===== src/rtl/regfile_arb_swc.sv =====
// Register-file front end: two write requesters share one write port under round-robin
// arbitration, and a single-outstanding read path has RAW-hazard stalling.
module regfile_arb_swc #(
  parameter int RF_AW = 5,
  parameter int RF_DW = 32
) (
  input  logic             hclk,
  input  logic             hrstn,
  input  logic             wr0_valid,
  output logic             wr0_ready,
  input  logic [RF_AW-1:0] wr0_addr,
  input  logic [RF_DW-1:0] wr0_data,
  input  logic             wr1_valid,
  output logic             wr1_ready,
  input  logic [RF_AW-1:0] wr1_addr,
  input  logic [RF_DW-1:0] wr1_data,
  input  logic             rd_valid,
  output logic             rd_ready,
  input  logic [RF_AW-1:0] rd_addr1,
  input  logic [RF_AW-1:0] rd_addr2,
  input  logic             rd_en1,
  input  logic             rd_en2,
  output logic             rsp_valid,
  input  logic             rsp_ready,
  output logic [RF_DW-1:0] rsp_data1,
  output logic [RF_DW-1:0] rsp_data2,
  output logic             reg_wen,
  output logic [RF_AW-1:0] reg_waddr,
  output logic [RF_DW-1:0] reg_wdata,
  output logic             reg_ren_1,
  output logic             reg_ren_2,
  output logic [RF_AW-1:0] reg_raddr_1,
  output logic [RF_AW-1:0] reg_raddr_2,
  input  logic [RF_DW-1:0] reg_rdata_1,
  input  logic [RF_DW-1:0] reg_rdata_2,
  output logic [15:0]      wr_conflict_cnt
);

  typedef enum logic [1:0] {S_IDLE, S_WAIT, S_RESP} rd_state_e;

  rd_state_e        state_q;
  logic             prio_q;   // requester favoured when both are valid
  logic [15:0]      cnt_q;
  logic             en1_q, en2_q;
  logic             rsp_valid_q;
  logic [RF_DW-1:0] rsp_data1_q, rsp_data2_q;

  logic gnt0, gnt1, haz1, haz2, rd_fire;

  always_comb begin
    gnt0 = hrstn && wr0_valid && (!wr1_valid || !prio_q);
    gnt1 = hrstn && wr1_valid && (!wr0_valid || prio_q);
    // A granted write to the same address is forwarded by the regfile bypass, so only losers stall
    haz1 = rd_en1 && (rd_addr1 != '0) &&
           ((wr0_valid && (wr0_addr == rd_addr1) && !gnt0) ||
            (wr1_valid && (wr1_addr == rd_addr1) && !gnt1));
    haz2 = rd_en2 && (rd_addr2 != '0) &&
           ((wr0_valid && (wr0_addr == rd_addr2) && !gnt0) ||
            (wr1_valid && (wr1_addr == rd_addr2) && !gnt1));
    rd_ready = hrstn && (state_q == S_IDLE) && !haz1 && !haz2;
    rd_fire  = rd_valid && rd_ready;

    wr0_ready = gnt0;
    wr1_ready = gnt1;
    reg_wen   = 1'b0;
    reg_waddr = '0;
    reg_wdata = '0;
    if (gnt0 && (wr0_addr != '0)) begin
      reg_wen   = 1'b1;
      reg_waddr = wr0_addr;
      reg_wdata = wr0_data;
    end else if (gnt1 && (wr1_addr != '0)) begin
      reg_wen   = 1'b1;
      reg_waddr = wr1_addr;
      reg_wdata = wr1_data;
    end

    reg_ren_1   = 1'b0;
    reg_ren_2   = 1'b0;
    reg_raddr_1 = '0;
    reg_raddr_2 = '0;
    if (rd_fire) begin
      reg_ren_1   = rd_en1;
      reg_ren_2   = rd_en2;
      reg_raddr_1 = rd_addr1;
      reg_raddr_2 = rd_addr2;
    end
  end

  always_ff @(posedge hclk or negedge hrstn) begin
    if (!hrstn) begin
      state_q     <= S_IDLE;
      prio_q      <= 1'b0;
      cnt_q       <= '0;
      en1_q       <= 1'b0;
      en2_q       <= 1'b0;
      rsp_valid_q <= 1'b0;
      rsp_data1_q <= '0;
      rsp_data2_q <= '0;
    end else begin
      if (gnt0)      prio_q <= 1'b1;
      else if (gnt1) prio_q <= 1'b0;

      if (wr0_valid && wr1_valid && (cnt_q != 16'hFFFF)) cnt_q <= cnt_q + 16'd1;

      case (state_q)
        S_IDLE: if (rd_fire) begin
          en1_q   <= rd_en1;
          en2_q   <= rd_en2;
          state_q <= S_WAIT;
        end
        S_WAIT: begin
          rsp_data1_q <= en1_q ? reg_rdata_1 : '0;
          rsp_data2_q <= en2_q ? reg_rdata_2 : '0;
          rsp_valid_q <= 1'b1;
          state_q     <= S_RESP;
        end
        S_RESP: if (rsp_ready) begin
          rsp_valid_q <= 1'b0;
          state_q     <= S_IDLE;
        end
        default: state_q <= S_IDLE;
      endcase
    end
  end

  assign rsp_valid       = rsp_valid_q;
  assign rsp_data1       = rsp_data1_q;
  assign rsp_data2       = rsp_data2_q;
  assign wr_conflict_cnt = cnt_q;

endmodule

===== config.mk =====
export PLATFORM = asap7
export DESIGN_NAME = regfile_arb_swc
export DESIGN_NICKNAME = d
export VERILOG_FILES = /design/src/rtl/regfile_arb_swc.sv
export SDC_FILE = /design/constraint.sdc
export NUM_CORES = 1
export LEC_CHECK = 0
export ABC_AREA = 1
export BUFFER_PORTS_ARGS = -buffer_cell BUFx4_ASAP7_75t_R
export CAP_MARGIN = 20
export CORE_ASPECT_RATIO = 1.1
export CORE_MARGIN = 1.5
export CORE_UTILIZATION = 35
export CORNER = BC
export DETAILED_ROUTE_END_ITERATION = 12
export MAX_ROUTING_LAYER = M5
export SYNTH_ARGS = -nofsm -noshare
export SYNTH_HDL_FRONTEND = slang
export SYNTH_SLANG_ARGS = --single-unit

===== constraint.sdc =====
# times in ps, capacitances in fF
create_clock -name hclk -period 360 [get_ports hclk]
set_clock_uncertainty 5 [all_clocks]
set_input_delay 18 -clock hclk [delete_from_list [all_inputs] [get_ports hclk]]
set_output_delay 18 -clock hclk [all_outputs]
set_load 1 [all_outputs]

==> flow_metrics.env, run 1 <==
export IMPL_synth_cell_area_sq_um=74.4
export IMPL_synth_yosys_seq_area_share_pct=43.8
export IMPL_tritoncts_num_sinks=86
export IMPL_detail_route_drc_violations=0
export IMPL_largest_buffer_count_on_any_clock_path=2
export IMPL_syn_area_per_cell_sq_um=0.137
export IMPL_fp_dieArea_sq_um=309
export IMPL_synthesized_netlist_cell_count=542
export IMPL_initial_cell_density_of_the_core_pct=35.4
export IMPL_detail_route_vias_per_cell=6.27
export IMPL_slew_headroom_pct=41.7
export IMPL_fmaxAchievable_mhz=3430
export IMPL_final_instance_count_excl_fill=1131
export IMPL_finalHoldViolCount=0
export IMPL_syn_to_final_growth_pct=59.9
export IMPL_finalHoldWorstSlack_ps=2.65
export IMPL_dp_hpwl_um=1960
export IMPL_cts_repair_resize_count=0
export IMPL_timing_critical_path_fanout_max=9
export IMPL_synthArstFlopShare_pct=100
export IMPL_crit_slowest_cell="DFFASRHQNx1_ASAP7_75t_R"
export IMPL_grt_pass1_wl_um=3770
export IMPL_core_area_sq_um=210
export IMPL_cts_hold_buffers=99
export IMPL_number_of_nets_in_the_finished_design=1170
export IMPL_dr_first_iter_drc_count=165
export IMPL_vias=7094
export IMPL_rsz0062_at_grt="false"
export IMPL_timing_worst_slew_pin_value_ps=187
export IMPL_timing_critical_path_buf_inv=2
export IMPL_grt_start_max_net_pins=66
export IMPL_floorplan_io_pins=290
export IMPL_cpMostUsedCell="AOI21x1_ASAP7_75t_R"
export IMPL_ctsRootBufferMaster="BUFx4_ASAP7_75t_R"
export IMPL_setup_total_negative_slack_ps=0
export IMPL_cts_htree_levels=3
export IMPL_placedCellCount=997
export IMPL_chipHeight_um=18.3
export IMPL_post_cts_repair_setup_buffers=0
export IMPL_detail_route_first_pass_iterations=4
export IMPL_clk_insertion_delay_late_ps=50
export IMPL_synth_flop_cell="DFFASRHQNx1_ASAP7_75t_R"
export IMPL_slew_viol_final=0
export IMPL_p_leak_nw=64.2
export IMPL_power_per_cell_area_nw_per_um2=11900
export IMPL_outcome="finished clean"
export IMPL_yosys_warnings=1
export IMPL_timing_critical_path_slowest_cell_delay_ps=49
export IMPL_period_share_pct=81.0
export IMPL_final_cell_area_sq_um=119
export IMPL_layout_drive_gt1_share_pct=46.8
export IMPL_die_width_um=16.9
export IMPL_worstSetupEndpointType="output port"
export IMPL_synth_distinct_cells=34
export IMPL_tritoncts="built"
export IMPL_crit_arrival_ps=269
export IMPL_critical_path_required_ps=337
export IMPL_post_synth_most_frequent_cells="101 x INVx1_ASAP7_75t_R, 86 x DFFASRHQNx1_ASAP7_75t_R, 72 x AND3x1_ASAP7_75t_R, 68 x AO21x1_ASAP7_75t_R, 32 x AO32x1_ASAP7_75t_R"
export IMPL_final_period_minus_worst_setup_slack_ps=292
export IMPL_cts_buffers_inserted=9
export IMPL_total_of_max_cap_violations=0
export IMPL_hold_path_class="in -> reg"
export IMPL_ys_top_cells_by_area="DFFASRHQNx1_ASAP7_75t_R 44%, AND3x1_ASAP7_75t_R 8.5%, AO21x1_ASAP7_75t_R 8.0%, INVx1_ASAP7_75t_R 5.9%, AO32x1_ASAP7_75t_R 5.0%"
export IMPL_totalWireLength_um=2520
export IMPL_detailed_place_area_sq_um=108
export IMPL_crit_type="reg -> out"
export IMPL_antenna_cells=0
export IMPL_grt_overflow=0
export IMPL_via_count_of_the_first_global_routing_pass=6918
export IMPL_setup_violations_final=0
export IMPL_worst_ir_drop_vdd_mv=2.75
export IMPL_clock_edge_transition_at_the_registers_on_the_reported_setup_and_hold_paths_ps=20
export IMPL_rows=56
export IMPL_yosysMostFrequentCell="INVx1_ASAP7_75t_R"
export IMPL_globalRouteTotalUtil_pct=12.6
export IMPL_avgRoutedWirePerCell_um=2.23
export IMPL_buffer_ports_inserted=289
export IMPL_register_bit_total_from_synthesis=86
export IMPL_worstPathCellList="INVx1 -> AOI21x1 -> NOR3x1 -> NAND2x1 -> AOI21x1 -> NOR3x2 -> NAND2x2 -> NOR2x1 -> BUFx4"
export IMPL_cp_top_family="simple AND/OR/NAND/NOR gates"
export IMPL_ant_nets=0
export IMPL_finalWeightedCongestion=0.731
export IMPL_synth_largest_area_cell="DFFASRHQNx1_ASAP7_75t_R"
export IMPL_synth_largest_type_area_fraction_pct=43.8
export IMPL_startpoint_type="flip-flop"
==> where the power goes <==
part	switching (mW)	total [mW]	internal (mW)
sequential	0.0510	0.475	0.424
combinational	0.301	0.695	0.394
clock	0.137	0.248	0.110
==> path summary, 6_finish.rpt <==
| path | cells after the start | from | slack [ps] | endpoint |
|---|---|---|---|---|
| worst max-delay path | 9 | prio_q | 68 | reg_raddr_1[1] |
| worst min-delay path | 4 | wr0_valid | 3 | prio_q |
| worst max register to register | 7 | wr_conflict_cnt[1] | 104 | wr_conflict_cnt[5] |
| worst min register to register | 2 | rsp_data2[10] | 43 | rsp_data2[10] |
| max in group asynchronous | 3 | hrstn | 291 | rsp_data1[27] |
| min in group asynchronous | 3 | hrstn | 6 | rsp_data2[16] |
==> cell type report <==
cell class / instances / area [sq um]
fillers: 1104 / 90.9
repair buffers: 410 / 38.4
multi-input cells: 315 / 34.1
flip-flops and latches: 86 / 32.6
inverters: 106 / 4.74
tie cells: 86 / 3.76
well taps: 112 / 3.27
clock buffers: 12 / 1.46
clock inverters: 4 / 0.642
==> cell families after synthesis <==
| family | share of synthesized area (%) |
|---|---|
| AO/OA/AOI/OAI | 21.0 |
| buffers and inverters | 10.2 |
| AND/OR/NAND/NOR | 18.9 |
| flip-flops | 43.8 |
| XOR/XNOR | 6.04 |
| other | 0.0588 |
==> through the flow <==
stage          worst slack (ps)  utilization (%)  total power, mW
2_1_floorplan               131                -            0.832
3_3_place_gp                111             51.6             1.15
3_5_place_dp                106             51.6             1.15
4_1_cts                    68.9             56.0             1.42
5_1_grt                    56.9             56.7             1.47
6_report                   68.4             56.7             1.42
==> cell usage in the layout (no fill, tap or decap), types with 6 or more instances in the layout <==
cell	count
AND3x1_ASAP7_75t_R	72
AO21x1_ASAP7_75t_R	68
AO32x1_ASAP7_75t_R	32
BUFx2_ASAP7_75t_R	119
BUFx4_ASAP7_75t_R	298
DFFASRHQNx1_ASAP7_75t_R	86
INVx1_ASAP7_75t_R	100
NAND2x1_ASAP7_75t_R	20
NAND3x1_ASAP7_75t_R	6
NOR2x1_ASAP7_75t_R	20
OAI21x1_ASAP7_75t_R	30
TIEHIx1_ASAP7_75t_R	86
XNOR2x2_ASAP7_75t_R	11
XOR2x2_ASAP7_75t_R	17
==> routing by layer <==
layer,vias up,GRT usage [%],routed length [um]
M7,-,-,0
M6,0,-,0
M5,0,3.18,122
M4,124,7.20,386
M3,563,18.4,1170
M2,3746,18.9,837
M1,2661,-,-
==> flip-flops by register name, indices dropped and copies added, names as in the netlist <==
signal	count
en1_q	1
en2_q	1
prio_q	1
rsp_data1	32
rsp_data2	32
rsp_valid	1
state_q	2
wr_conflict_cnt	16
==> worst min-delay path: stages <==
cell and delay (ps):
BUFx4_ASAP7_75t_R 19, NAND2x1_ASAP7_75t_R 12, NOR2x1_ASAP7_75t_R 7, AO21x1_ASAP7_75t_R 13
No activity file was read; power rests on OpenSTA's default activity.
==> run 2: changes to the inputs <==
--- a/config.mk
+++ b/config.mk
@@ -5,7 +5,7 @@
 export SDC_FILE = /design/constraint.sdc
 export NUM_CORES = 1
 export LEC_CHECK = 0
-export ABC_AREA = 1
+export ABC_AREA = 0
 export BUFFER_PORTS_ARGS = -buffer_cell BUFx4_ASAP7_75t_R
 export CAP_MARGIN = 20
 export CORE_ASPECT_RATIO = 1.1
@@ -14,6 +14,7 @@
 export CORNER = BC
 export DETAILED_ROUTE_END_ITERATION = 12
 export MAX_ROUTING_LAYER = M5
+export PLACE_DENSITY = 0.67
 export SYNTH_ARGS = -nofsm -noshare
 export SYNTH_HDL_FRONTEND = slang
 export SYNTH_SLANG_ARGS = --single-unit
==> constraint.sdc (replaced) <==
# times in ps, capacitances in fF
create_clock -name hclk -period 235 [get_ports hclk]
set_clock_uncertainty 5 [all_clocks]
set_input_delay 11.75 -clock hclk [delete_from_list [all_inputs] [get_ports hclk]]
set_output_delay 11.75 -clock hclk [all_outputs]
set_load 1 [all_outputs]
==> run 2 against run 1 <==
Effect of this change:
- the flow now finishes with violations (negative setup slack)
- register-to-register slack got worse by 99 ps
- via count fell by 2.4%
- setup slack lost 88 ps
- wire length is 4.9% lower
- flip-flop and latch count unchanged
- sequential share of layout area increased by 0.11 points
- die area fell by 7.6%
- non-clock buffer count increased by 46
- global-route usage is 0.64 points higher
- highest routed layer unchanged
- largest power group unchanged
- area after synthesis fell by 9.1%
- hold slack better by 0.37 ps
- critical endpoint is now reg_raddr_2[2]
==> flow_metrics.env, run 2 <==
export IMPL_clk_insertion_delay_late_ps=50
export IMPL_grt_pass1_wl_um=3660
export IMPL_finalWeightedCongestion=0.638
export IMPL_detail_route_vias_per_cell=6.16
export IMPL_failed_checks="negative setup slack"
export IMPL_grt_start_max_net_pins=76
export IMPL_synthesized_netlist_cell_count=483
export IMPL_synth_largest_area_cell="DFFASRHQNx1_ASAP7_75t_R"
export IMPL_area_used_by_sequential_logic_in_the_layout_sq_um=32.6
export IMPL_detail_route_drc_violations=0
export IMPL_synthArstFlopShare_pct=100
export IMPL_yosys_warnings=1
export IMPL_p_seq_share_pct=34.1
export IMPL_comb_power_share_pct=49.1
export IMPL_detail_route_first_pass_iterations=3
export IMPL_grt_overflow=0
export IMPL_fmaxAchievable_mhz=3920
export IMPL_floorplan_io_pins=290
export IMPL_ctsRootBufferMaster="BUFx4_ASAP7_75t_R"
export IMPL_antenna_cells=0
export IMPL_p_int_mw=1.41
export IMPL_route_layer_m2_wl_um=767
export IMPL_largest_buffer_count_on_any_clock_path=2
export IMPL_m4_length_um=383
export IMPL_fin_ws_ps=-20.0
export IMPL_post_synth_most_frequent_cells="89 x INVx1_ASAP7_75t_R, 86 x DFFASRHQNx1_ASAP7_75t_R, 67 x AO21x1_ASAP7_75t_R, 66 x AND3x1_ASAP7_75t_R, 37 x AO22x1_ASAP7_75t_R"
export IMPL_slew_headroom_pct=56.8
export IMPL_rsz0062_at_grt="true"
export IMPL_worst_reg2reg_startpoint="wr_conflict_cnt[3]"
export IMPL_p_switching_mw=0.691
export IMPL_totalWireLength_um=2400
export IMPL_startpoint_type="flip-flop"
export IMPL_synth_cell_area_sq_um=67.6
export IMPL_layout_cells_most_common_list="285 x BUFx4_ASAP7_75t_R, 140 x BUFx2_ASAP7_75t_R, 88 x INVx1_ASAP7_75t_R"
export IMPL_setup_violations_final=10
export IMPL_critical_path_required_ps=218
export IMPL_clockPowerShare_pct=16.7
export IMPL_r2r_setup_slack_ps=5
export IMPL_outcome="finished with violations"
export IMPL_synth_flop_cell="DFFASRHQNx1_ASAP7_75t_R"
export IMPL_swShare_pct=33.0
export IMPL_vias=6924
export IMPL_avgRoutedWirePerCell_um=2.13
export IMPL_final_period_minus_worst_setup_slack_ps=255
export IMPL_syn_to_final_growth_pct=75.3
export IMPL_cts_htree_levels=3
export IMPL_ant_nets=0
export IMPL_tritoncts="built"
export IMPL_timing_critical_path_fanout_max=6
export IMPL_die_width_um=16.3
export IMPL_worst_r2r_cell_count=6
export IMPL_final_cell_area_sq_um=118
export IMPL_clock_edge_transition_at_the_registers_on_the_reported_setup_and_hold_paths_ps=23
export IMPL_m3WireLength_um=1080
export IMPL_syn_area_per_cell_sq_um=0.140
export IMPL_register_bit_total_from_synthesis=86
export IMPL_total_of_max_cap_violations=0
export IMPL_layout_drive_gt1_share_pct=52.9
export IMPL_synth_distinct_cells=24
export IMPL_fp_dieArea_sq_um=286
export IMPL_worstSetupEndpointType="output port"
export IMPL_hold_path_class="in -> async"
export IMPL_setup_total_negative_slack_ps=-191
export IMPL_tritoncts_num_sinks=86
export IMPL_buffer_ports_inserted=289
export IMPL_chipHeight_um=17.6
export IMPL_power_per_cell_area_nw_per_um2=17700
export IMPL_ys_top_cells_by_area="DFFASRHQNx1_ASAP7_75t_R 48%, AO21x1_ASAP7_75t_R 8.7%, AND3x1_ASAP7_75t_R 8.5%, AO22x1_ASAP7_75t_R 7.2%, XNOR2x2_ASAP7_75t_R 6.4%"
export IMPL_r2r_end="wr_conflict_cnt[13]"
export IMPL_synth_yosys_seq_area_share_pct=48.2
export IMPL_globalRouteTotalUtil_pct=13.2
export IMPL_timing_worst_slew_pin_value_ps=138
export IMPL_layout_filler_cells=925
export IMPL_dr_first_iter_drc_count=123
export IMPL_crit_type="reg -> out"
export IMPL_core_area_sq_um=189
export IMPL_yosysMostFrequentCell="INVx1_ASAP7_75t_R"
export IMPL_worst_ir_drop_vdd_mv=5.15
export IMPL_layout_commonest_cell="BUFx4_ASAP7_75t_R"
export IMPL_finalHoldWorstSlack_ps=3.01
export IMPL_rows=53
export IMPL_multi_input_combinational_cell_area_sq_um=30.0
export IMPL_via_count_of_the_first_global_routing_pass=6881
export IMPL_synth_largest_type_area_fraction_pct=48.2
export IMPL_crit_arrival_ps=238
export IMPL_finalHoldViolCount=0
export IMPL_period_share_pct=108
export IMPL_p_leak_nw=67.3
export IMPL_dp_hpwl_um=1750
export IMPL_number_of_nets_in_the_finished_design=1169
export IMPL_slew_viol_final=0
export IMPL_cts_buffers_inserted=9
export IMPL_initial_cell_density_of_the_core_pct=35.7
export IMPL_detailed_place_area_sq_um=103
-- run 2: changes by cell type after synthesis, moves of 15 or more --
cell and delta:
AO32x1_ASAP7_75t_R -32, OAI21x1_ASAP7_75t_R -20, AO22x1_ASAP7_75t_R +32, XNOR2x2_ASAP7_75t_R +16, XOR2x2_ASAP7_75t_R -17, NAND2x1_ASAP7_75t_R -15, NOR2x1_ASAP7_75t_R -20
-- run 2: worst max-delay path by stage --
stage | slack (ps) | endpoint | from | cells after the start
finish | -20 | reg_raddr_2[2] | prio_q | 8
global route | -29 | reg_raddr_1[4] | prio_q | 8
CTS | -19 | reg_raddr_2[0] | prio_q | 8
detailed placement | 9 | wr_conflict_cnt[13] | wr_conflict_cnt[3] | 6
global placement | 12 | wr_conflict_cnt[13] | wr_conflict_cnt[2] | 6
floorplan | 2 | wr_conflict_cnt[13] | wr_conflict_cnt[1] | 6
-- run 2: layout make-up --
cell class	count	area share, %
clock inverters	6	0.911
clock buffers	10	0.923
flip-flops and latches	86	27.5
well taps	106	2.61
repair inverters	1	0.0492
repair buffers	456	36.2
multi-input cells	284	25.3
inverters	89	3.30
tie cells	86	3.18
-- run 2: critical path, stage by stage (launching register included) --
cell,delay [ps]
DFFASRHQNx1_ASAP7_75t_R,50
BUFx3_ASAP7_75t_R,19
OAI21x1_ASAP7_75t_R,11
AND4x1_ASAP7_75t_R,25
OAI21x1_ASAP7_75t_R,11
NAND3x1_ASAP7_75t_R,23
INVx2_ASAP7_75t_R,15
AND2x2_ASAP7_75t_R,21
BUFx6f_ASAP7_75t_R,12
-- run 2: per-stage QoR --
step                power (mW)  setup slack (ps)  cells  utilization, %
floorplan                 1.18              2.08    568               -
global placement          1.68              12.0    950            54.7
detailed placement        1.68              8.64    950            54.7
CTS                       2.10             -19.2   1122            62.4
global route              2.17             -28.6   1124            62.6
finish                    2.10             -20.0   1124            62.6
-- run 2: routing by layer --
| metal | up-vias | global-route usage [%] | share of wire [%] |
|---|---|---|---|
| M7 | - | - | 0 |
| M6 | 0 | - | 0 |
| M5 | 0 | 4.11 | 6.8 |
| M4 | 146 | 6.43 | 16 |
| M3 | 593 | 19.8 | 45 |
| M2 | 3580 | 19.7 | 32 |
| M1 | 2605 | - | - |
-- run 2: kinds of logic (layout without fill, tap and decap cells) --
| family | Yosys count | after routing | synth area share [%] |
|---|---|---|---|
| other cells | 1 | 86 | 0.0647 |
| simple gates | 126 | 126 | 17.1 |
| flops | 86 | 86 | 48.2 |
| xor+xnor | 28 | 28 | 6.67 |
| compound gates | 123 | 130 | 19.0 |
| buf+inv | 119 | 562 | 8.99 |
-- run 2: timing repair --
item	in CTS	in global routing
hold buffers	140	0
setup buffers	8	3
endpoints found under the setup margin	46	46
hold endpoints to repair	155	0
cloned	8	0
resized for setup	28	4
pin swaps	20	7
-- run 2: power groups by stage --
stage          logic, mW  clock network [mW]  registers (mW)
2_1_floorplan      0.447                   0           0.734
4_1_cts             1.03               0.359           0.716
3_5_place_dp       0.952                   0           0.732
5_1_grt             1.08               0.375           0.722
6_report            1.03               0.351           0.716
3_3_place_gp       0.945                   0           0.730
==> run 3: changes to the inputs <==
--- a/config.mk
+++ b/config.mk
@@ -6,15 +6,15 @@
 export NUM_CORES = 1
 export LEC_CHECK = 0
 export ABC_AREA = 0
-export BUFFER_PORTS_ARGS = -buffer_cell BUFx4_ASAP7_75t_R
 export CAP_MARGIN = 20
 export CORE_ASPECT_RATIO = 1.1
 export CORE_MARGIN = 1.5
 export CORE_UTILIZATION = 35
 export CORNER = BC
 export DETAILED_ROUTE_END_ITERATION = 12
+export DONT_BUFFER_PORTS = 1
 export MAX_ROUTING_LAYER = M5
-export PLACE_DENSITY = 0.67
 export SYNTH_ARGS = -nofsm -noshare
 export SYNTH_HDL_FRONTEND = slang
 export SYNTH_SLANG_ARGS = --single-unit
+export TNS_END_PERCENT = 50
==> run 3 against run 2 <==
Effect of this change:
- the run still ends with negative setup slack unresolved
- sequential share of layout area up 6.9 points
- first-iteration DRC count up 37%
- total power down 14%
- maximum frequency up 7.3%
- highest routed layer unchanged
- non-clock buffer count down 182
- combinational power down 27%
- die area unchanged
- utilization down 12 points
- critical path depth down 1
- cell area down 20%
- setup slack better by 17 ps
- clock power down 8.5%
==> flow_metrics.env, run 3 (synthesis gave the netlist of run 2 again) <==
export IMPL_detail_route_vias_per_cell=6.77
export IMPL_globalRouteTotalUtil_pct=10.7
export IMPL_buffer_ports_inserted=0
export IMPL_grt_overflow=0
export IMPL_worst_reg2reg_startpoint="wr_conflict_cnt[3]"
export IMPL_avgRoutedWirePerCell_um=2.32
export IMPL_rows=53
export IMPL_layout_commonest_cell="BUFx2_ASAP7_75t_R"
export IMPL_critical_path_required_ps=218
export IMPL_cts_buffers_inserted=9
export IMPL_slew_headroom_pct=32.9
export IMPL_p_leak_nw=48.7
export IMPL_detailedPlace_worstSlack_ps=8.03
export IMPL_initial_cell_density_of_the_core_pct=35.7
export IMPL_setup_violations_final=18
export IMPL_syn_to_final_growth_pct=40.3
export IMPL_fin_ws_ps=-2.52
export IMPL_layout_filler_cells=879
export IMPL_power_total_mw=1.79
export IMPL_number_of_nets_in_the_finished_design=981
export IMPL_clock_edge_transition_at_the_registers_on_the_reported_setup_and_hold_paths_ps=21
export IMPL_dr_first_iter_drc_count=168
export IMPL_total_of_max_cap_violations=0
export IMPL_timing_critical_path_fanout_max=6
export IMPL_layout_drive_gt1_share_pct=42.0
export IMPL_tritoncts_num_sinks=86
export IMPL_crit_type="reg -> out"
export IMPL_period_share_pct=101
export IMPL_chipHeight_um=17.6
export IMPL_detail_route_first_pass_iterations=4
export IMPL_via_count_of_the_first_global_routing_pass=5413
export IMPL_worst_ir_drop_vdd_mv=4.18
export IMPL_startpoint_type="flip-flop"
export IMPL_rsz0062_at_grt="true"
export IMPL_finalHoldWorstSlack_ps=0.441
export IMPL_outcome="finished with violations"
export IMPL_fmaxAchievable_mhz=4210
export IMPL_finalWeightedCongestion=0.636
export IMPL_tritoncts="built"
export IMPL_critical_path_launch_point="prio_q"
export IMPL_dp_hpwl_um=1460
export IMPL_cts_htree_levels=3
export IMPL_final_period_minus_worst_setup_slack_ps=238
export IMPL_die_width_um=16.3
export IMPL_antenna_cells=0
export IMPL_slew_viol_final=0
export IMPL_crit_arrival_ps=221
export IMPL_worstSetupEndpointType="output port"
export IMPL_fp_dieArea_sq_um=286
export IMPL_detail_route_drc_violations=0
export IMPL_timing_worst_slew_pin_value_ps=215
export IMPL_worst_min_path_start="rd_valid"
export IMPL_finalHoldViolCount=0
export IMPL_totalWireLength_um=2170
export IMPL_clk_insertion_delay_late_ps=49
export IMPL_core_area_sq_um=189
export IMPL_floorplan_io_pins=290
export IMPL_failed_checks="negative setup slack"
export IMPL_largest_buffer_count_on_any_clock_path=2
export IMPL_setup_total_negative_slack_ps=-20.0
export IMPL_placedCellCount=660
export IMPL_grt_pass1_wl_um=2940
export IMPL_grt_start_max_net_pins=87
export IMPL_layout_cells_most_common_list="251 x BUFx2_ASAP7_75t_R, 88 x INVx1_ASAP7_75t_R, 86 x DFFASRHQNx1_ASAP7_75t_R, 86 x TIEHIx1_ASAP7_75t_R, 67 x AO21x1_ASAP7_75t_R"
export IMPL_power_per_cell_area_nw_per_um2=18900
export IMPL_ant_nets=0
export IMPL_hold_path_class="in -> reg"
export IMPL_ctsRootBufferMaster="BUFx4_ASAP7_75t_R"
export IMPL_final_instance_count_excl_fill=935
export IMPL_vias=6329
## run 3: cell types whose count changed in the layout (fill, tap and decap cells not counted), sizes merged
| cell | change |
|---|---|
| BUF | -183 |
| CKINVDC | -1 |
| INV | +1 |
| OA21 | -6 |
## run 3: final timing paths
check / slack, ps / cells past startpoint / to
min in group asynchronous: 7 / 4 / rsp_data2[21]
worst max-delay path: -3 / 7 / reg_raddr_1[2]
worst min-delay path: 0.4 / 4 / state_q[0]
max in group asynchronous: 145 / 4 / en2_q
worst min register to register: 48 / 2 / wr_conflict_cnt[13]
worst max register to register: 5 / 6 / wr_conflict_cnt[13]
## run 3: area by class of cell
type	instances	area, sq um	share of cell area [%]
clock buffers	9	0.919	0.969
well taps	106	3.09	3.26
flip-flops and latches	86	32.6	34.4
inverters	89	3.91	4.12
clock inverters	6	0.787	0.830
repair buffers	274	20.7	21.8
tie cells	86	3.76	3.97
multi-input cells	278	29.0	30.6
repair inverters	1	0.0583	0.0615
## run 3: per-layer routing
metal,global-route usage [%],routed length [um],up-vias
M7,-,0,-
M6,-,0,0
M5,5.23,196,0
M4,4.67,320,172
M3,15.0,980,667
M2,16.0,676,3275
M1,-,-,2215
## run 3: through the flow
stage	utilization (%)	area (sq um)
6_report	50.1	94.8
5_1_grt	50.1	94.8
3_5_place_dp	39.0	73.8
3_3_place_gp	39.0	73.8
2_1_floorplan	-	71.3
4_1_cts	45.7	86.4
## run 3: repair_timing
item / in CTS / in global routing
endpoints found under the hold margin: 164 / 68
gates cloned: 2 / 0
endpoints found under the setup margin: 43 / 46
hold buffers: 138 / 115
pin swaps: 1 / 1
setup buffers: 5 / 0
## run 3: where the power goes
part	internal, mW	switching (mW)
clock	0.111	0.210
sequential	0.654	0.0640
combinational	0.382	0.372
## run 3: critical path, stage by stage (launching register included)
cell and delay (ps):
DFFASRHQNx1_ASAP7_75t_R 54, NAND2x1_ASAP7_75t_R 12, NAND2x1_ASAP7_75t_R 12, AND4x1_ASAP7_75t_R 24
OAI21x1_ASAP7_75t_R 10, NAND3x1_ASAP7_75t_R 22, INVx2_ASAP7_75t_R 16, AND2x2_ASAP7_75t_R 20
